File: src/rtl/zoechip_digit_seq.sv
// zoechip_digit_seq: 4-bit digit source for the seven-segment decoder stage.
// Advances from a prescaler while running, or by a debounced step button.
module zoechip_digit_seq #(
   parameter int MAX_COUNT = 1000,
   parameter int DEBOUNCE  = 16
) (
   input  logic [7:0] io_in,
   output logic [7:0] io_out
);

   localparam logic [15:0] PRESC_LAST = 16'(MAX_COUNT - 1);
   localparam logic [7:0]  DB_LAST    = 8'(DEBOUNCE - 1);

   // synchronized input bit positions
   localparam int S_RUN  = 0;
   localparam int S_DIR  = 1;
   localparam int S_STEP = 2;
   localparam int S_HEX  = 3;
   localparam int S_CLR  = 4;

   typedef enum logic {
      PAUSED  = 1'b0,
      RUNNING = 1'b1
   } state_t;

   logic clk;
   logic rst;
   logic unused_in;

   assign clk       = io_in[0];
   assign rst       = io_in[1];
   assign unused_in = io_in[7];

   logic [4:0] sync_a;
   logic [4:0] sync_b;

   logic run_s;
   logic dir_s;
   logic step_s;
   logic hex_s;
   logic clr_s;

   logic [1:0]      btn_s;
   logic [1:0][7:0] db_cnt;
   logic [1:0]      db_lvl;
   logic [1:0]      db_dly;
   logic            run_edge;
   logic            step_edge;

   state_t state;
   state_t state_nxt;
   logic   running;

   logic [15:0] presc;
   logic        tick;

   logic       adv;
   logic [3:0] limit;
   logic [3:0] nxt_digit;
   logic       nxt_wrap;

   logic [3:0] digit;
   logic       upd;
   logic       cry;
   logic       hb;

   // two-flop synchronizers for the five live pins
   always_ff @(posedge clk) begin
      if (rst) begin
         sync_a <= '0;
         sync_b <= '0;
      end else begin
         sync_a <= io_in[6:2];
         sync_b <= sync_a;
      end
   end

   assign run_s  = sync_b[S_RUN];
   assign dir_s  = sync_b[S_DIR];
   assign step_s = sync_b[S_STEP];
   assign hex_s  = sync_b[S_HEX];
   assign clr_s  = sync_b[S_CLR];

   assign btn_s = {step_s, run_s};

   // debounce run (0) and step (1): flip level after DEBOUNCE differing cycles
   always_ff @(posedge clk) begin
      if (rst) begin
         db_cnt <= '0;
         db_lvl <= '0;
         db_dly <= '0;
      end else begin
         for (int i = 0; i < 2; i++) begin
            if (btn_s[i] == db_lvl[i]) begin
               db_cnt[i] <= 8'd0;
            end else if (db_cnt[i] == DB_LAST) begin
               db_cnt[i] <= 8'd0;
               db_lvl[i] <= btn_s[i];
            end else begin
               db_cnt[i] <= db_cnt[i] + 8'd1;
            end
         end
         db_dly <= db_lvl;
      end
   end

   assign run_edge  = db_lvl[0] & ~db_dly[0];
   assign step_edge = db_lvl[1] & ~db_dly[1];

   // run/pause state register
   always_ff @(posedge clk) begin
      if (rst) begin
         state <= PAUSED;
      end else begin
         state <= state_nxt;
      end
   end

   // each debounced run press toggles between paused and running
   always_comb begin
      state_nxt = state;
      unique case (state)
         PAUSED:  if (run_edge) state_nxt = RUNNING;
         RUNNING: if (run_edge) state_nxt = PAUSED;
         default: state_nxt = PAUSED;
      endcase
   end

   // state decode used by the datapath and the run indicator
   always_comb begin
      running = 1'b0;
      unique case (state)
         RUNNING: running = 1'b1;
         default: running = 1'b0;
      endcase
   end

   // tick on the last prescaler count; clear suppresses it entirely
   assign tick = running & ~clr_s & (presc == PRESC_LAST);

   // prescaler only runs while running and not cleared
   always_ff @(posedge clk) begin
      if (rst) begin
         presc <= 16'd0;
      end else if (clr_s || !running || tick) begin
         presc <= 16'd0;
      end else begin
         presc <= presc + 16'd1;
      end
   end

   // step presses only count while paused; clear overrides any advance
   assign adv = (tick | (step_edge & ~running)) & ~clr_s;

   // next digit and wrap flag for the current dir/hex setting
   always_comb begin
      limit     = hex_s ? 4'd15 : 4'd9;
      nxt_digit = digit;
      nxt_wrap  = 1'b0;
      if (!dir_s) begin
         if (digit >= limit) begin
            nxt_digit = 4'd0;
            nxt_wrap  = 1'b1;
         end else begin
            nxt_digit = digit + 4'd1;
         end
      end else begin
         if (digit == 4'd0) begin
            nxt_digit = limit;
            nxt_wrap  = 1'b1;
         end else if (digit > limit) begin
            // left over from hex mode: fall into decimal range quietly
            nxt_digit = 4'd9;
         end else begin
            nxt_digit = digit - 4'd1;
         end
      end
   end

   // digit register with one-cycle update/carry strobes
   always_ff @(posedge clk) begin
      if (rst) begin
         digit <= 4'd0;
         upd   <= 1'b0;
         cry   <= 1'b0;
      end else begin
         upd <= adv;
         cry <= adv & nxt_wrap;
         if (clr_s) begin
            digit <= 4'd0;
         end else if (adv) begin
            digit <= nxt_digit;
         end
      end
   end

   // heartbeat toggles once per prescaler tick
   always_ff @(posedge clk) begin
      if (rst) begin
         hb <= 1'b0;
      end else if (tick) begin
         hb <= ~hb;
      end
   end

   assign io_out = {running, hb, cry, upd, digit};

endmodule

File: config.mk
export PLATFORM = ihp-sg13g2
export DESIGN_NAME = zoechip_digit_seq
export DESIGN_NICKNAME = d
export VERILOG_FILES = /design/src/rtl/zoechip_digit_seq.sv
export SDC_FILE = /design/constraint.sdc
export NUM_CORES = 1
export LEC_CHECK = 0
export BUFFER_PORTS_ARGS = -buffer_cell sg13g2_buf_2
export CAP_MARGIN = 20
export CORE_MARGIN = 24
export CORE_UTILIZATION = 45
export CTS_BUF_LIST = sg13g2_buf_2 sg13g2_buf_4 sg13g2_buf_8
export DETAILED_ROUTE_END_ITERATION = 10
export SYNTH_ARGS = -nofsm -noshare
export SYNTH_HDL_FRONTEND = slang
export SYNTH_SLANG_ARGS = --single-unit
File: constraint.sdc
create_clock -name io_in -period 2.5 [get_ports io_in]
set_input_delay 0.5 -clock io_in [delete_from_list [all_inputs] [get_ports io_in]]
set_output_delay 0.5 -clock io_in [all_outputs]
set_load 0.01 [all_outputs]
==> run summary, run 1 <==
- 0 — number of max-slew violations in the final report
- 6500 µm — total wire length after detailed routing
- finished, violations left — run status
- 0.574 — sequential area share after synthesis
- 0.00499 ns — clock tree skew after final layout
- buf_4 — cell with the most instances on the worst path
- 293 nW — static power due to leakage
- buf_4, buf_4, nor2_1, buf_4, buf_4, nand3_1, buf_4, buf_4, nor2_1 — cell-by-cell listing of the critical path
- 149 µm — floorplan die height
- 0.359 — fraction of power consumed by the clock network
- 0 — GRT Residual Overflow
- buf_4 — cell type of the slowest stage on the worst timing path
- 21.1% — Layout Area Growth over Synthesis
- 6 — Max Fanout on Critical Path
- 0.05 ns — Clock Pin Slew Worst Setup and Hold Paths
- 4 — first drt pass iteration count
- 252 — Post-Synthesis Cells
- 0 — tapcells inserted
- 0.0509 — total routing resource utilization after global routing
- 544 — fill cell count
- 0.135 — Metal2 Use GR
- negative hold slack — violated checks
- 0 ns — Setup Total Neg Slack
- 350 — final net count
- dfrbpq_1, nor2_1, xor2_1 — cell types occupying the most area after synthesis
- 9910 µm² — Floorplan Core Area
- sync_a[2]$_SDFF_PP0_ — end point of the most critical hold path
- 0 — number of inserted diodes
- 26 — Std-Cell Rows
- 5.02 — Vias per Instance
- 0 — residual antenna-violating net count after detailed routing
- 0.11 ns — slowest stage delay, CP
- 4610 µm² — Post-Syn Area
- cry$_SDFF_PP0_ — capturing point of the worst reg2reg path
- 0.185 — fraction of power spent switching nets
- 0.165 — share of cells above drive strength 1
- 0.23 ns — Clock Latency Late Sink
- flip-flop — endpoint type of the worst setup path
- clock port — sort of element at the start of the critical path
- 149 µm — chip width
- 0 — Post-CTS Hold Buffers
- 1.78 mW — internal power
- dfrbpq_1 — most used flip-flop cell after synthesis
- built — CTS tree
- 9 — largest net degree at the start of global routing
- 0 — number of max-fanout violations in the final report
- 2600 µm — Metal3 layer wire length in the routed design
- 136 — number of DRC markers after the initial detailed-route iteration
- 1 — Ys Warns
- 4200 µm — HPWL after detailed placement
- 3770 µm — wire length on Metal2
- buffers and inverters — critical path's top delay family
- 7 — count of cells along the worst register-to-register path
- 18.5 µm — final routed wire length divided by cell count
- false — setup repair after global routing missed its margin
- 0 — post_cts resized
- 16 — I/O pins
- clock port to flip-flop — worst min-delay path category
- 31 — library cells used by synthesis
- dfrbpq_1 — largest area contributor in the netlist
- -0.101 ns — worst hold slack after final layout
- 54 — number of synthesized register bits
- 5 — final hold viol count
- 0.218 ns — slew at the pin closest to its max-slew limit
- 22,300 µm² — floorplan die area
- 0.913 — relative slew slack
- 2.02 ns — worst endpoint data arrival time
- 0 — Post CTS Setup Buffer Count
- 0.437 ns — placement-stage worst setup slack
- 1,808 — number of global-route vias before repair
- 0.465 — effective utilization at floorplan
- 0.503 — final weighted congestion of routability-driven global placement
- 2830 µV — maximum vdd ir drop
- clock port to flip-flop — CP Class
- 0 — initial antenna violation count
- Metal2 — global-route layer with the greatest usage
- 10,900 µm — wire length of the first global-routing pass
- presc[6]$_SDFF_PP0_ — worst flop-to-flop path startpoint
- 123 µm — WL Metal4
- 0 — total of endpoints with negative setup slack in the final report
- 0 — DRC errors left
- io_in[4] — startpoint of the lowest-slack hold path
- 0.611 — sequential group share of total power
- 0 — Metal4 demand-to-capacity share in global routing
- 6 — worst path bufs/invs
- 0.0751 — Metal3 track utilization from global routing
- 0.030 — part of the power in combinational logic
- 0.588 ns — setup slack of the critical path after layout
- 1,762 — detailed-route via count
- 0 — max-capacitance violation count
- 1.17 ns — slack of the worst reg-to-reg path
- 8 — Port Buf Inserts
- 18.3 µm² — mean cell area of the mapped netlist
- 0.405 mW — switching power total
- 2.61 ns — required time of the critical path
- 392 nW/µm² — power density cells
- 0.574 — share of Yosys cell area claimed by the top area cell type
- 1 — Min-Delay Path Depth
-- Yosys cell counts (2+ instances only) --
library cell	n
a21oi_1	3
nand2_1	16
or2_1	4
nor3_1	7
buf_1	9
nand4_1	7
nand3_1	14
xnor2_1	12
o21ai_1	9
mux2_1	3
nor2_1	44
nor4_1	2
nor2b_1	16
and3_1	2
nand3b_1	2
inv_1	4
dfrbpq_1	54
xor2_1	21
nand2b_1	8
and4_2	2
and2_1	3
-- power groups by stage --
stage	Clock (mW)	Sequential, mW	Combinational (mW)
floorplan	0.154	1.34	0.0584
finish	0.784	1.34	0.0663
CTS	0.803	1.33	0.0649
global placement	0.112	1.35	0.0629
global route	0.878	1.34	0.0752
detailed placement	0.112	1.35	0.0631
-- routing by layer --
layer / vias to the layer above / share of wire
Metal5: - / 0
Metal4: 0 / 0.019
Metal3: 27 / 0.40
Metal2: 725 / 0.58
Metal1: 1010 / -
-- cells by family (layout without fill, tap and decap cells) --
kind of cell    count (synthesis)  count (layout)  share of synthesized area
mux                             3               3                     0.0118
xor+xnor                       33              33                      0.104
simple gates                  132             132                      0.253
buf+inv                        15              61                     0.0260
compound gates                 14              14                     0.0295
other cells                     1              54                    0.00158
flops                          54              54                      0.574
-- metrics by stage --
step / hold WS (ns) / total power [mW] / cell area [µm²] / cells / util
2_1_floorplan: 0.130 / 1.55 / 4990 / 305 / -
3_3_place_gp: 0.0527 / 1.52 / 5000 / 306 / 0.504
3_5_place_dp: 0.0527 / 1.53 / 5000 / 306 / 0.504
4_1_cts: -0.113 / 2.20 / 5580 / 351 / 0.563
5_1_grt: -0.121 / 2.29 / 5580 / 351 / 0.563
6_report: -0.101 / 2.19 / 5580 / 351 / 0.563
-- how the worst max path moves through the flow --
stage,to,startpoint,cells after the start,slack (ns)
6_report,presc[1]$_SDFF_PP0_,io_in[1],9,0.59
5_1_grt,presc[14]$_SDFF_PP0_,io_in[1],9,0.53
4_1_cts,presc[1]$_SDFF_PP0_,io_in[1],9,0.60
3_5_place_dp,presc[10]$_SDFF_PP0_,io_in[1],3,0.44
3_3_place_gp,presc[10]$_SDFF_PP0_,io_in[1],3,0.44
2_1_floorplan,presc[14]$_SDFF_PP0_,io_in[1],5,0.60
-- layout by cell type, fill, tap and decap left out, types with 3 or more instances in the layout --
cell | Yosys | final
a21oi_1 | 3 | 3
and2_1 | 3 | 3
buf_1 | 9 | 4
buf_2 | 1 | 17
buf_4 | 0 | 34
dfrbpq_1 | 54 | 54
inv_1 | 4 | 6
mux2_1 | 3 | 3
nand2_1 | 16 | 16
nand2b_1 | 8 | 8
nand3_1 | 14 | 14
nand4_1 | 7 | 7
nor2_1 | 44 | 44
nor2b_1 | 16 | 16
nor3_1 | 7 | 7
o21ai_1 | 9 | 9
or2_1 | 4 | 4
tiehi | 1 | 54
xnor2_1 | 12 | 12
xor2_1 | 21 | 21
-- flip-flops by register name, summed over array words and instances (netlist names) --
name    flops
presc      16
db_dly      2
sync_b      5
db_lvl      2
sync_a      5
db_cnt     16
digit       4
upd         1
state       1
hb          1
cry         1
-- layout make-up --
class,instances,area [µm²],area share
clock inverter,2,10.9,0.00195
timing repair buffer,12,102,0.0182
multi-input combinational,182,1830,0.329
tie,54,392,0.0702
sequential,54,2650,0.474
clock buffer,43,575,0.103
inverter,4,21.8,0.00390
Note: power is estimated with default switching activity, not from simulation.
==> run 2, diff against run 1 <==
--- a/config.mk
+++ b/config.mk
@@ -5,6 +5,7 @@
 export SDC_FILE = /design/constraint.sdc
 export NUM_CORES = 1
 export LEC_CHECK = 0
+export ABC_AREA = 1
 export BUFFER_PORTS_ARGS = -buffer_cell sg13g2_buf_2
 export CAP_MARGIN = 20
 export CORE_MARGIN = 24
==> constraint.sdc (replaced) <==
create_clock -name io_in -period 2 [get_ports io_in]
set_input_delay 0.4 -clock io_in [delete_from_list [all_inputs] [get_ports io_in]]
set_output_delay 0.4 -clock io_in [all_outputs]
set_load 0.01 [all_outputs]
==> run 2 against run 1 <==
Net effect:
- the run still ends with negative hold slack unresolved
- core utilization rose by 4.1 points
- setup slack got worse by 0.37 ns
- total power increased by 35%
- count of clock-buffer cells in the layout rose by 4
- critical endpoint is now presc[14]$_SDFF_PP0_
- largest power group unchanged
- highest routed layer unchanged
==> run summary, run 2 <==
- finished, violations left — run status
- negative hold slack — violated checks
- buffers and inverters — critical path's top delay family
- 1,969 — detailed-route via count
- 5 — final hold viol count
- 0.477 — effective utilization at floorplan
- 0 — Post-CTS Hold Buffers
- 4580 µV — maximum vdd ir drop
- 0 — number of max-slew violations in the final report
- 1 — Ys Warns
- 1.89 ns — worst endpoint data arrival time
- 2.11 ns — required time of the critical path
- 0.0534 — total routing resource utilization after global routing
- buf_4 — cell with the most instances on the worst path
- 15.7 µm² — mean cell area of the mapped netlist
- 8 — Port Buf Inserts
- nor3_1 — cell type of the slowest stage on the worst timing path
- 0 — initial antenna violation count
- 0.604 — fin util
- 0 ns — Setup Total Neg Slack
- 9390 µm² — Floorplan Core Area
- 11,600 µm — wire length of the first global-routing pass
- 21,800 µm² — floorplan die area
- 22 — library cells used by synthesis
- presc[0]$_SDFF_PP0_ — worst flop-to-flop path startpoint
- 17.5 µm — final routed wire length divided by cell count
- 2.95 mW — power consumption
- 197 — number of DRC markers after the initial detailed-route iteration
- -0.100 ns — worst hold slack after final layout
- 0.00613 ns — clock tree skew after final layout
- dfrbpq_1 — most frequent cell after synthesis
- 16 — I/O pins
- presc[14]$_SDFF_PP0_ — capturing point of the worst reg2reg path
- 0 — GRT Residual Overflow
- dfrbpq_1 — largest area contributor in the netlist
- 0.24 ns — Clock Latency Late Sink
- 0.254 ns — slew at the pin closest to its max-slew limit
- clock port to flip-flop — worst min-delay path category
- 0.591 — sequential area share after synthesis
- 0 — total of endpoints with negative setup slack in the final report
- 0.58 ns — slack of the worst reg-to-reg path
- 4250 µm — HPWL after detailed placement
- inv_1 — most frequent standard cell in the layout excluding fill and tap cells
- 337 — number of placed instances, taps included
- 10 — count of cells along the worst register-to-register path
- db_cnt (16), presc (16) — biggest regs
- 285 — Post-Synthesis Cells
- buf_4, buf_4, buf_8, nor3_1, nand2_1, buf_4, buf_4, buf_4, inv_1, o21ai_1, nor2b_1 — cell-by-cell listing of the critical path
- 0 — residual antenna-violating net count after detailed routing
- 1,992 — number of global-route vias before repair
- 520 nW/µm² — power density cells
- 0 — tapcells inserted
- 4470 µm² — Post-Syn Area
- 6920 µm — total wire length after detailed routing
- 393 — final net count
- dfrbpq_1, nor2_1, nor3_1 — cell types occupying the most area after synthesis
- 4.98 — Vias per Instance
- 0 — Post CTS Setup Buffer Count
- 11 — number of logic stages on the critical path including buffering
- 25 — Std-Cell Rows
- 260 nW — static power due to leakage
- dfrbpq_1, inv_1, nor2_1 — most numerous cell types in the synthesized netlist
- 0.475 — final weighted congestion of routability-driven global placement
- dfrbpq_1 — most used flip-flop cell after synthesis
- io_in[6] — startpoint of the lowest-slack hold path
- 0 — number of inserted diodes
- sync_a[4]$_SDFF_PP0_ — end point of the most critical hold path
- 1 — Min-Delay Path Depth
- 0 — post_cts resized
- 0 — DRC errors left
- 148 µm — chip width
- 4 — first drt pass iteration count
- 9 — largest net degree at the start of global routing
- clock port — sort of element at the start of the critical path
- 0.591 — share of Yosys cell area claimed by the top area cell type
- 54 — number of synthesized register bits
- 4 — Max Fanout on Critical Path
- 0.14 ns — slowest stage delay, CP
- 0.05 ns — Clock Pin Slew Worst Setup and Hold Paths
- built — CTS tree
- 0.157 — share of cells above drive strength 1
- 395 — post-route insts no fill
- inv_1, dfrbpq_1, tiehi — commonest cells after routing, fill and taps aside
- false — setup repair after global routing missed its margin
- 0 — number of max-fanout violations in the final report
- flip-flop — endpoint type of the worst setup path
- 0 — max-capacitance violation count
- 148 µm — floorplan die height
- clock port to flip-flop — CP Class
- 0.899 — relative slew slack
- 26.8% — Layout Area Growth over Synthesis
- 7 — worst path bufs/invs
==> run 2: worst max-delay path by stage <==
stage                     startpoint                    to  slack [ns]
after global placement      io_in[1]  presc[15]$_SDFF_PP0_        0.36
after floorplan             io_in[1]  presc[10]$_SDFF_PP0_        0.28
after global routing        io_in[1]  presc[14]$_SDFF_PP0_        0.15
after detailed placement    io_in[1]  presc[15]$_SDFF_PP0_        0.36
final                       io_in[1]  presc[14]$_SDFF_PP0_        0.22
after CTS                   io_in[1]  presc[14]$_SDFF_PP0_        0.23
==> run 2: area by class of cell <==
type | count | area [µm²]
multi-input combinational | 175 | 1510
fill | 497 | 3710
timing repair buffer | 8 | 72.6
tie | 54 | 392
clock inverter | 13 | 74.4
inverter | 44 | 240
clock buffer | 47 | 746
sequential | 54 | 2650
==> run 2: cells by family (layout without fill, tap and decap cells) <==
family / after synthesis / in the layout / share of synthesized area
AO/OA/AOI/OAI: 21 / 21 / 0.0438
XOR/XNOR: 2 / 2 / 0.00649
buffers and inverters: 55 / 112 / 0.0706
AND/OR/NAND/NOR: 152 / 152 / 0.286
other: 1 / 54 / 0.00162
flip-flops: 54 / 54 / 0.591
==> run 2: power by group <==
| group | switching, mW | total, mW | internal (mW) |
|---|---|---|---|
| combinational | 0.0404 | 0.0653 | 0.0249 |
| sequential | 0.0320 | 1.66 | 1.63 |
| clock | 0.489 | 1.23 | 0.737 |
==> run 2: metal layers <==
metal	wire, µm	track usage	up-vias
Metal1	-	-	1105
Metal2	3980	0.144	826
Metal3	2770	0.0770	38
Metal4	170	0	0
Metal5	0	0	-
==> run 2: per-stage QoR <==
step,area [µm²],hold slack (ns),setup WS (ns)
final,5680,-0.100,0.221
after global routing,5680,-0.119,0.148
after CTS,5680,-0.111,0.233
after detailed placement,4870,0.0528,0.360
after global placement,4870,0.0528,0.361
after floorplan,4860,0.130,0.282
==> run 3, diff against run 2 <==
--- a/config.mk
+++ b/config.mk
@@ -8,10 +8,13 @@
 export ABC_AREA = 1
 export BUFFER_PORTS_ARGS = -buffer_cell sg13g2_buf_2
 export CAP_MARGIN = 20
+export CELL_PAD_IN_SITES_DETAIL_PLACEMENT = 0
+export CELL_PAD_IN_SITES_GLOBAL_PLACEMENT = 1
 export CORE_MARGIN = 24
 export CORE_UTILIZATION = 45
 export CTS_BUF_LIST = sg13g2_buf_2 sg13g2_buf_4 sg13g2_buf_8
 export DETAILED_ROUTE_END_ITERATION = 10
+export PLACE_DENSITY_LB_ADDON = 0.1
 export SYNTH_ARGS = -nofsm -noshare
 export SYNTH_HDL_FRONTEND = slang
 export SYNTH_SLANG_ARGS = --single-unit
==> run 3 against run 2 <==
Net effect:
- the flow still finishes with violations (negative hold slack)
- sequential power about the same
- total power down 0.68%
- global-route usage down 0.20 points
- largest power group unchanged
==> run summary, run 3 (synthesis gave the netlist of run 2 again) <==
- presc[0]$_SDFF_PP0_ — worst flop-to-flop path startpoint
- 2,007 — number of global-route vias before repair
- 0 — Post-CTS Hold Buffers
- io_in[6] — startpoint of the lowest-slack hold path
- 517 nW/µm² — power density cells
- 0.05 ns — Clock Pin Slew Worst Setup and Hold Paths
- 0 ns — Setup Total Neg Slack
- 0.00600 ns — clock tree skew after final layout
- 337 — number of placed instances, taps included
- db_cnt (16), presc (16) — biggest regs
- 0.246 ns — slew at the pin closest to its max-slew limit
- 1 — Min-Delay Path Depth
- 17.0 µm — final routed wire length divided by cell count
- 148 µm — floorplan die height
- 11,400 µm — wire length of the first global-routing pass
- 158 — number of DRC markers after the initial detailed-route iteration
- 0.0513 — total routing resource utilization after global routing
- inv_1 — most frequent standard cell in the layout excluding fill and tap cells
- flip-flop — endpoint type of the worst setup path
- 0.603 — fin util
- 1,929 — detailed-route via count
- 2.09 ns — required time of the critical path
- -0.102 ns — worst hold slack after final layout
- finished, violations left — run status
- 1.85 ns — worst endpoint data arrival time
- 0.188 — fraction of power spent switching nets
- 2.93 mW — power consumption
- presc[14]$_SDFF_PP0_ — capturing point of the worst reg2reg path
- 5670 µm² — design area
- sync_a[4]$_SDFF_PP0_ — end point of the most critical hold path
- 0 — number of inserted diodes
- 0 — residual antenna-violating net count after detailed routing
- 0.412 — fraction of power consumed by the clock network
- clock port — sort of element at the start of the critical path
- 254 nW — static power due to leakage
- 0.13 ns — slowest stage delay, CP
- 21,800 µm² — floorplan die area
- 26.6% — Layout Area Growth over Synthesis
- 8 — Port Buf Inserts
- 0 — GRT Residual Overflow
- 0 — initial antenna violation count
- 394 — post-route insts no fill
- 0 — tapcells inserted
- clock port to flip-flop — CP Class
- 2.38 mW — internal power
- 4 — first drt pass iteration count
- 9 — largest net degree at the start of global routing
- built — CTS tree
- 4870 µm² — placement-stage cell area
- 0 — total of endpoints with negative setup slack in the final report
- 0.550 mW — switching power total
- 0 — Post CTS Setup Buffer Count
- 4 — Max Fanout on Critical Path
- 0.902 — relative slew slack
- 4.90 — Vias per Instance
- 0.361 ns — placement-stage worst setup slack
- 0.477 — effective utilization at floorplan
- io_in[1] — launching instance or port of the critical path
- false — setup repair after global routing missed its margin
- clock port to flip-flop — worst min-delay path category
- 10 — count of cells along the worst register-to-register path
- 16 — I/O pins
- 9390 µm² — Floorplan Core Area
- 0 — number of max-slew violations in the final report
- 393 — final net count
- 0.238 ns — setup slack of the critical path after layout
- 25 — Std-Cell Rows
- 0.23 ns — Clock Latency Late Sink
- 5 — final hold viol count
- 0.155 — share of cells above drive strength 1
- nor3_1 — cell type of the slowest stage on the worst timing path
- 8020 µV — maximum vdd ir drop
- 0.566 — sequential group share of total power
- 6710 µm — total wire length after detailed routing
- 0.022 — part of the power in combinational logic
- 0.62 ns — slack of the worst reg-to-reg path
- 0.495 — final weighted congestion of routability-driven global placement
- inv_1, dfrbpq_1, tiehi — commonest cells after routing, fill and taps aside
- 0 — DRC errors left
- 148 µm — chip width
- 4390 µm — HPWL after detailed placement
- 0 — max-capacitance violation count
- buf_4 — cell with the most instances on the worst path
- buf_4, buf_4, buf_8, nor3_1, nand2_1, buf_4, buf_4, buf_8, nor3_1 — cell-by-cell listing of the critical path
- 0 — post_cts resized
- negative hold slack — violated checks
- 0 — number of max-fanout violations in the final report
run 3: changes by cell type in the layout (fill, tap and decap cells not counted):
| cell | delta |
|---|---|
| buf_2 | -1 |
run 3: worst max path at each step:
stage          slack [ns]  cells after the start                    to
2_1_floorplan        0.28                      5  presc[10]$_SDFF_PP0_
3_3_place_gp         0.36                      5  presc[15]$_SDFF_PP0_
3_5_place_dp         0.36                      5  presc[15]$_SDFF_PP0_
4_1_cts              0.22                      9  presc[13]$_SDFF_PP0_
5_1_grt              0.17                      9  presc[13]$_SDFF_PP0_
6_report             0.24                      9  presc[13]$_SDFF_PP0_
run 3: area by class of cell:
cell class / instances / area [µm²]
Fill cell: 532 / 3720
Tie cell: 54 / 392
Inverter: 44 / 240
Clock buffer: 46 / 737
Sequential cell: 54 / 2650
Timing Repair Buffer: 8 / 72.6
Multi-Input combinational cell: 175 / 1510
Clock inverter: 13 / 74.4
run 3: power by group through the flow:
stage	Combinational [mW]	Sequential [mW]	Clock (mW)
finish	0.0645	1.66	1.21
floorplan	0.0548	1.67	0.196
global placement	0.0624	1.68	0.137
detailed placement	0.0616	1.68	0.137
CTS	0.0618	1.66	1.22
global route	0.0763	1.66	1.33
run 3: worst max-delay path: cells and delay by family:
| family | cells | cell delay (ns) |
|---|---|---|
| buffers and inverters | 6 | 0.48 |
| and+or+nand+nor | 3 | 0.37 |
run 3: metal layers:
metal | part of all wire | vias up | global-route usage | wire length (µm)
Metal4 | 0.020 | 0 | 0.000421 | 137
Metal2 | 0.55 | 791 | 0.128 | 3660
Metal1 | - | 1106 | - | -
Metal5 | 0 | - | 0 | 0
Metal3 | 0.43 | 32 | 0.0819 | 2920
